==> src/rtl/grey_code_pipe.sv <==
// grey_code_pipe: pipelined bidirectional binary<->Gray converter with valid/ready on both sides.
// The Gray->binary prefix-XOR chain is cut into STAGES MSB-first slices, one slice resolved per stage.
// Optional build macro GREY_ADJ_CHECK_EN adds a sticky adj_err output flagging Gray->binary input
// words that differ from the previous Gray->binary input word in more than one bit.
module grey_code_pipe #(
    parameter int unsigned WIDTH  = 32,
    parameter int unsigned STAGES = 2
) (
    input  logic             clk,
    input  logic             resetn,
    input  logic             s_valid,
    output logic             s_ready,
    input  logic [WIDTH-1:0] s_data,
    input  logic             s_mode,
    output logic             m_valid,
    input  logic             m_ready,
    output logic [WIDTH-1:0] m_data,
    output logic             m_mode
`ifdef GREY_ADJ_CHECK_EN
    ,
    output logic             adj_err
`endif
);

    localparam int unsigned SLICE = (WIDTH + STAGES - 1) / STAGES;

    logic             valid_q  [STAGES];
    logic             mode_q   [STAGES];
    logic [WIDTH-1:0] data_q   [STAGES];

    logic             in_valid [STAGES];
    logic             in_mode  [STAGES];
    logic [WIDTH-1:0] in_data  [STAGES];
    logic [WIDTH-1:0] out_data [STAGES];
    logic             load     [STAGES];

    // Stage inputs: stage 0 takes the input port, later stages take the previous register.
    always_comb begin
        in_valid[0] = s_valid;
        in_mode[0]  = s_mode;
        in_data[0]  = s_data;
        for (int k = 1; k < int'(STAGES); k++) begin
            in_valid[k] = valid_q[k-1];
            in_mode[k]  = mode_q[k-1];
            in_data[k]  = data_q[k-1];
        end
    end

    // A stage loads when it, or every stage after it, can make room (bubbles collapse).
    always_comb begin
        logic full;
        full = 1'b1;
        for (int k = 0; k < int'(STAGES); k++) begin
            full = 1'b1;
            for (int j = k; j < int'(STAGES); j++) begin
                full = full & valid_q[j];
            end
            load[k] = m_ready | ~full;
        end
    end

    // Per-stage conversion: B->G entirely in stage 0; G->B resolves one slice per stage,
    // seeded by the already-resolved bit just above the slice.
    always_comb begin
        int hi;
        int lo;
        hi = 0;
        lo = 0;
        for (int k = 0; k < int'(STAGES); k++) begin
            out_data[k] = in_data[k];
            hi = int'(WIDTH) - 1 - k * int'(SLICE);
            lo = int'(WIDTH) - (k + 1) * int'(SLICE);
            if (in_mode[k]) begin
                for (int i = int'(WIDTH) - 2; i >= 0; i--) begin
                    if (i <= hi && i >= lo) begin
                        out_data[k][i] = out_data[k][i+1] ^ in_data[k][i];
                    end
                end
            end else if (k == 0) begin
                out_data[k] = in_data[k] ^ (in_data[k] >> 1);
            end
        end
    end

    // Pipeline registers: {valid, mode, data/partial} per stage.
    always_ff @(posedge clk or negedge resetn) begin
        if (!resetn) begin
            for (int k = 0; k < int'(STAGES); k++) begin
                valid_q[k] <= 1'b0;
                mode_q[k]  <= 1'b0;
                data_q[k]  <= '0;
            end
        end else begin
            for (int k = 0; k < int'(STAGES); k++) begin
                if (load[k]) begin
                    valid_q[k] <= in_valid[k];
                    if (in_valid[k]) begin
                        mode_q[k] <= in_mode[k];
                        data_q[k] <= out_data[k];
                    end
                end
            end
        end
    end

    assign s_ready = load[0];
    assign m_valid = valid_q[STAGES-1];
    assign m_mode  = mode_q[STAGES-1];
    assign m_data  = data_q[STAGES-1];

`ifdef GREY_ADJ_CHECK_EN
    logic [WIDTH-1:0] ref_q;
    logic             ref_ok_q;
    logic [WIDTH-1:0] diff;

    assign diff = s_data ^ ref_q;

    // Sticky flag: more than one bit changed between consecutive accepted Gray->binary words.
    always_ff @(posedge clk or negedge resetn) begin
        if (!resetn) begin
            ref_q    <= '0;
            ref_ok_q <= 1'b0;
            adj_err  <= 1'b0;
        end else if (s_valid && s_ready && s_mode) begin
            ref_q    <= s_data;
            ref_ok_q <= 1'b1;
            if (ref_ok_q && ((diff & (diff - WIDTH'(1))) != '0)) begin
                adj_err <= 1'b1;
            end
        end
    end
`endif

endmodule

==> config.mk <==
export PLATFORM = asap7
export DESIGN_NAME = grey_code_pipe
export DESIGN_NICKNAME = d
export VERILOG_FILES = /design/src/rtl/grey_code_pipe.sv
export SDC_FILE = /design/constraint.sdc
export NUM_CORES = 1
export LEC_CHECK = 0
export ABC_AREA = 1
export ABC_CLOCK_PERIOD_IN_PS = 385
export CAP_MARGIN = 5
export CORE_MARGIN = 3
export CORE_UTILIZATION = 45
export CORNER = TC
export DETAILED_ROUTE_END_ITERATION = 7
export DONT_BUFFER_PORTS = 1
export PLACE_DENSITY_LB_ADDON = 0.08
export SLEW_MARGIN = 20
export SYNTH_ARGS = -nofsm -noshare
export SYNTH_HDL_FRONTEND = slang
export SYNTH_SLANG_ARGS = --single-unit
export TNS_END_PERCENT = 100
==> constraint.sdc <==
# times in ps, capacitances in fF
create_clock -name clk -period 385 [get_ports clk]
set_clock_uncertainty 15 [all_clocks]
set_input_delay 38.5 -clock clk [delete_from_list [all_inputs] [get_ports clk]]
set_output_delay 38.5 -clock clk [all_outputs]
set_load 2 [all_outputs]
==> impl_metrics.py, run 1 <==
metrics = {
    "run_status": {
        "status": "finished, violations left",
        "violations": "negative setup slack",
    },
    "place": {
        "numPortBuffers": 0,
        "pre_cts_slack_ps": -29.8,
        "hpwl_um": 963,
        "dpl-instance-area_um2": 67.4,
        "place.gp.congestion": 0.531,
    },
    "pwr": {
        "p_seq_frac": 0.340,
        "switching_share": 0.382,
        "p_leak_uw": 0.0459,
        "p_int_uw": 535,
        "power_frac_comb": 0.480,
        "power_switching_uw": 330,
        "p_per_area_nw_per_um2": 11800,
        "p_clk_frac": 0.181,
        "irDropWorstVdd_mv": 3.14,
        "p_total_uw": 865,
    },
    "global_routing": {
        "grt_pass1_wl_um": 1980,
        "grt_start_max_net_pins": 69,
        "grt_overflow_total": 0,
        "grt_pass1_vias": 3611,
        "grt.total_usage": 0.0489,
    },
    "yosys": {
        "yosysSeqAreaShare": 0.410,
        "syn-cell-area_um2": 62.8,
        "synth_cell_types": 26,
        "yosys_warnings": 1,
        "avgSynthCellArea_um2": 0.137,
        "ys_seq_elements": 68,
        "synthCells": 460,
    },
    "routing": {
        "routedWlPerCell_um": 1.90,
        "drc": 0,
        "vias": 3943,
        "first_pass_iters": 4,
        "drt_iter0_drc": 74,
        "wl_um": 1260,
        "drtAntennaViolNets": 0,
        "m2_length_um": 535,
        "wl_m3_um": 497,
        "via_per_inst": 5.94,
        "wl_m4_um": 155,
        "top_layer": "M5",
    },
    "floorplan": {
        "rows": 42,
        "die_area_um2": 317,
        "initial_core_util": 0.471,
        "core_area_um2": 133,
        "fp.dieH_um": 17.8,
        "die_w_um": 17.8,
        "io_pins": 72,
    },
    "finish": {
        "antenna_cells": 0,
        "fin_util": 0.551,
        "drive_above_1_share": 0.290,
        "finalInstanceArea_um2": 73.6,
        "nNetsFinal": 612,
        "layout_common_cells": "DFFASRHQNx1 (68), TIEHIx1 (68), AO21x1 (65)",
        "areaGrowthSynthToFinish_pct": 17.1,
        "multi_input_area_um2": 30.7,
        "ff_latch_area_um2": 25.8,
        "fillerInstances": 774,
    },
    "worst_setup_path": {
        "crit_arrival_ps": 442,
        "crit_fanout": 5,
        "critPathLaunch": "data_q[48]",
        "r2r-start": "data_q[48]",
        "cp-end-kind": "flop",
        "worstSetupPathType": "flop to flop",
        "worst-path-buf-inv": 0,
        "cp_cell_sequence": "XOR2x2, XOR2x1, NOR2x1, OAI21x1, AOI21x1, OAI21x1, AOI21x1, OAI21x1, AOI21x1, OAI21x1, AOI21x1, XOR2x2, AOI21x1",
        "required_ps": 414,
        "cp_slowest_cell": "DFFASRHQNx1",
        "cpPeakStageDelay_ps": 78,
        "worstSetupStartpointType": "flop",
        "cp_top_family": "compound AO/OA/AOI/OAI gates",
        "crit_path_frequent_cell": "AOI21x1",
    },
    "sta": {
        "max_freq_mhz": 2420,
        "setup_violations": 4,
        "max-slew-margin-rel": 0.578,
        "hold_violations": 0,
        "finalCriticalPeriod_ps": 413,
        "fin_ws_ps": -28.0,
        "fin_crit_sh": 1.07,
        "tightest_slew_ps": 135,
        "rsz0062_at_grt": "true",
        "maxSlewViolCount": 0,
        "fin_tns_setup_ps": -60.4,
    },
    "clock_tree": {
        "clockBufferDepth": 2,
        "numCtsBuffers": 9,
        "worstSkewPairLatency_ps": 63,
        "clk_pin_slew_ps": 21,
        "cts.sinks": 68,
        "cts_htree_levels": 3,
        "cts_tree": "done",
        "cts_root_buf": "BUFx4",
    },
    "flow_run": {
        "max_cap_viol_count": 0,
    },
    "worst_hold_path": {
        "holdCritStartpoint": "s_data[21]",
        "hold_class": "input pin to flop",
    },
}
metrics by stage:
stage / cells / hold WS [ps]
after floorplan: 527 / 2.34
after CTS: 662 / 1.78
after global routing: 664 / 0.193
final: 664 / 4.32
after detailed placement: 592 / 5.39
after global placement: 592 / 5.69
cell type report:
cell class | count | area share
tie | 68 | 0.0404
inverter | 58 | 0.0349
clock buffer | 16 | 0.0254
timing repair buffer | 87 | 0.0983
multi-input combinational | 283 | 0.417
tap | 84 | 0.0333
sequential | 68 | 0.350
power groups by stage:
| stage | sequential, uW | combinational, uW | clock, uW |
|---|---|---|---|
| detailed placement | 299 | 393 | 0 |
| global route | 297 | 440 | 166 |
| CTS | 294 | 417 | 159 |
| finish | 294 | 415 | 156 |
| global placement | 298 | 389 | 0 |
| floorplan | 295 | 361 | 0 |
final timing paths:
path	slack, ps	cells after the start	to
hold / removal	4	3	data_q[53]
min in group asynchronous	5	3	m_valid
max in group asynchronous	313	3	data_q[46]
hold reg to reg	44	1	m_data[4]
setup reg to reg	-28	13	m_data[0]
setup / recovery	-28	13	m_data[0]
cells in the mapped netlist:
cell,instances,share of area
AND2x2,6,0.0084
XNOR2x1,2,0.0056
NOR2x1,63,0.088
INVx1,57,0.040
NAND3x1,2,0.0051
AND3x1,3,0.0042
AOI21x1,23,0.043
OR3x1,1,0.0014
DFFASRHQNx1,68,0.41
XOR2x2,21,0.054
BUFx3,1,0.0014
XNOR2x2,23,0.059
AO221x1,2,0.0046
BUFx6f,1,0.0023
OA22x2,5,0.012
AOI22x1,3,0.0070
OAI21x1,21,0.039
TIEHIx1,1,0.00070
AND3x2,1,0.0016
AO21x1,65,0.091
BUFx2,48,0.056
AO22x1,2,0.0042
INVx2,1,0.00093
OA21x2,7,0.011
NAND2x1,29,0.040
XOR2x1,4,0.011
sequential cells by signal (all words and copies together) (netlist names):
name and cells:
data_q 32, in_valid 1, m_valid 1, m_data 32, m_mode 1, in_mode 1
metal layers:
layer / up-vias / GRT usage
M5: 0 / 0.0232
M4: 62 / 0.0300
M7: - / 0
M3: 173 / 0.0773
M1: 1576 / -
M6: 0 / 0
M2: 2132 / 0.112
worst register-to-register path, delay by kind of cell (launching register included):
family | cells | stage delay [ps]
xor+xnor | 3 | 113
compound gates | 9 | 171
simple gates | 1 | 18
flops | 1 | 78
cell families after synthesis:
logic type | count (synthesis) | synth area share
buffers and inverters | 108 | 0.100
and+or+nand+nor | 105 | 0.149
AOI/OAI and AO/OA | 128 | 0.211
DFF | 68 | 0.410
xor gates and xnor gates | 50 | 0.129
other | 1 | 0.000696
timing repair:
action / in CTS / in global routing
setup buffers: 2 / 2
hold endpoints to repair: 99 / 0
hold buffers: 52 / 0
pin swaps: 4 / 2
endpoints found under the setup margin: 4 / 5
Power figures use the tool's default switching activity.
==> inputs of run 2 (changes only) <==
Settings changed: CORE_UTILIZATION 45 to 57.
==> impl_metrics.py, run 2 (synthesis gave the netlist of run 1 again) <==
metrics = {
    "run_status": {
        "status": "finished, violations left",
        "violations": "negative setup slack",
    },
    "worst_setup_path": {
        "cp-end-kind": "flop",
        "cp_cell_sequence": "XOR2x2, XOR2x1, NOR2x1, OAI21x1, AOI21x1, OAI21x1, AOI21x1, OAI21x1, AOI21x1, OAI21x1, AOI21x1, XOR2x2, AOI21x1",
        "r2r_slack_ps": -33,
        "cpPeakStageDelay_ps": 79,
        "worstSetupPathType": "flop to flop",
        "cp_slowest_cell": "DFFASRHQNx1",
        "crit_fanout": 4,
        "worstSetupStartpointType": "flop",
        "r2r_cells": 13,
        "required_ps": 415,
        "crit_arrival_ps": 448,
        "crit_path_frequent_cell": "AOI21x1",
    },
    "sta": {
        "fin_ws_ps": -33.3,
        "max_freq_mhz": 2390,
        "tightest_slew_ps": 129,
        "finalCriticalPeriod_ps": 418,
        "hold_violations": 0,
        "setup_violations": 4,
        "hold_ws_ps": 7.55,
        "maxSlewViolCount": 0,
        "max-slew-margin-rel": 0.598,
        "rsz0062_at_grt": "true",
        "fin_tns_setup_ps": -71.0,
        "fin_crit_sh": 1.09,
    },
    "routing": {
        "drt_iter0_drc": 92,
        "via_per_inst": 6.18,
        "drtAntennaViolNets": 0,
        "wl_um": 1250,
        "vias": 4224,
        "first_pass_iters": 3,
        "routedWlPerCell_um": 1.82,
        "drc": 0,
    },
    "global_routing": {
        "grt_overflow_total": 0,
        "grt_pass1_wl_um": 1980,
        "grt.total_usage": 0.0567,
        "grt_pass1_vias": 3895,
        "grt_start_max_net_pins": 69,
    },
    "finish": {
        "antenna_cells": 0,
        "fillerInstances": 538,
        "areaGrowthSynthToFinish_pct": 19.2,
        "final_common_cell": "BUFx2",
        "finalInstanceArea_um2": 74.9,
        "stdcell_count": 684,
        "layout_common_cells": "BUFx2 (92), DFFASRHQNx1 (68), TIEHIx1 (68)",
        "nNetsFinal": 642,
        "drive_above_1_share": 0.325,
    },
    "place": {
        "dpl-instance-area_um2": 66.8,
        "place.gp.congestion": 0.562,
        "numPortBuffers": 0,
        "hpwl_um": 944,
        "dpl.cell_count": 580,
    },
    "worst_hold_path": {
        "hold_depth": 4,
        "hold_class": "input pin to flop",
    },
    "floorplan": {
        "core_area_um2": 104,
        "die_area_um2": 272,
        "io_pins": 72,
        "initial_core_util": 0.603,
        "rows": 37,
        "die_w_um": 16.5,
        "fp.dieH_um": 16.5,
    },
    "clock_tree": {
        "clockBufferDepth": 2,
        "cts_htree_levels": 3,
        "worstSkewPairLatency_ps": 66,
        "numCtsBuffers": 9,
        "cts.sinks": 68,
        "cts_tree": "done",
        "cts_root_buf": "BUFx2",
        "clk_pin_slew_ps": 39,
    },
    "pwr": {
        "p_per_area_nw_per_um2": 11300,
        "p_leak_uw": 0.0469,
        "irDropWorstVdd_mv": 4.69,
        "p_total_uw": 845,
    },
    "flow_run": {
        "max_cap_viol_count": 0,
    },
}
## run 2: changes by cell type in the layout (fill, tap and decap cells not counted), sizes merged
| cell | change |
|---|---|
| BUF | +24 |
| INV | +6 |
## run 2: routing by layer
| metal | wire [um] | vias up | track usage |
|---|---|---|---|
| M1 | - | 1636 | - |
| M2 | 455 | 2302 | 0.125 |
| M3 | 507 | 241 | 0.0943 |
| M4 | 207 | 45 | 0.0369 |
| M5 | 77 | 0 | 0.0261 |
| M6 | 0 | 0 | 0 |
| M7 | 0 | - | 0 |
## run 2: worst paths after layout
path | end | from
max | m_data[0] | data_q[48]
min | data_q[63] | s_data[31]
max reg2reg | m_data[0] | data_q[48]
min reg2reg | m_data[8] | m_data[8]
max in group asynchronous | data_q[42] | resetn
min in group asynchronous | m_data[25] | resetn
## run 2: power breakdown
part	leakage [uW]	switching (uW)	total (uW)	internal, uW
Combinational	0.0335	229	427	199
Clock	0.00157	84.8	126	41.0
Sequential	0.0119	36.2	292	255
## run 2: worst max-delay path, delay by kind of cell, from the launching register on
kind	cells	cell delay, ps
AO/OA/AOI/OAI	9	170
XOR/XNOR	3	114
flip-flops	1	79
AND/OR/NAND/NOR	1	18
## run 2: area by class of cell
class,instances,area (um2),area share
inverters,58,2.57,0.0343
repair buffers,117,9.26,0.124
well taps,74,2.16,0.0288
flip-flops and latches,68,25.8,0.344
tie cells,68,2.97,0.0397
clock buffers,10,0.831,0.0111
multi-input cells,283,30.7,0.410
clock inverters,6,0.583,0.00779
## run 2: metrics by stage
step	util	worst slack, ps
3_5_place_dp	0.641	-28.8
5_1_grt	0.719	-46.5
2_1_floorplan	-	-16.3
3_3_place_gp	0.641	-21.0
4_1_cts	0.712	-29.7
6_report	0.719	-33.3
## run 2: repair_timing
item	in CTS	in global routing
hold buffers	76	9
endpoints found under the hold margin	102	9
setup buffers	3	2
endpoints found under the setup margin	4	5
pin swaps	7	2
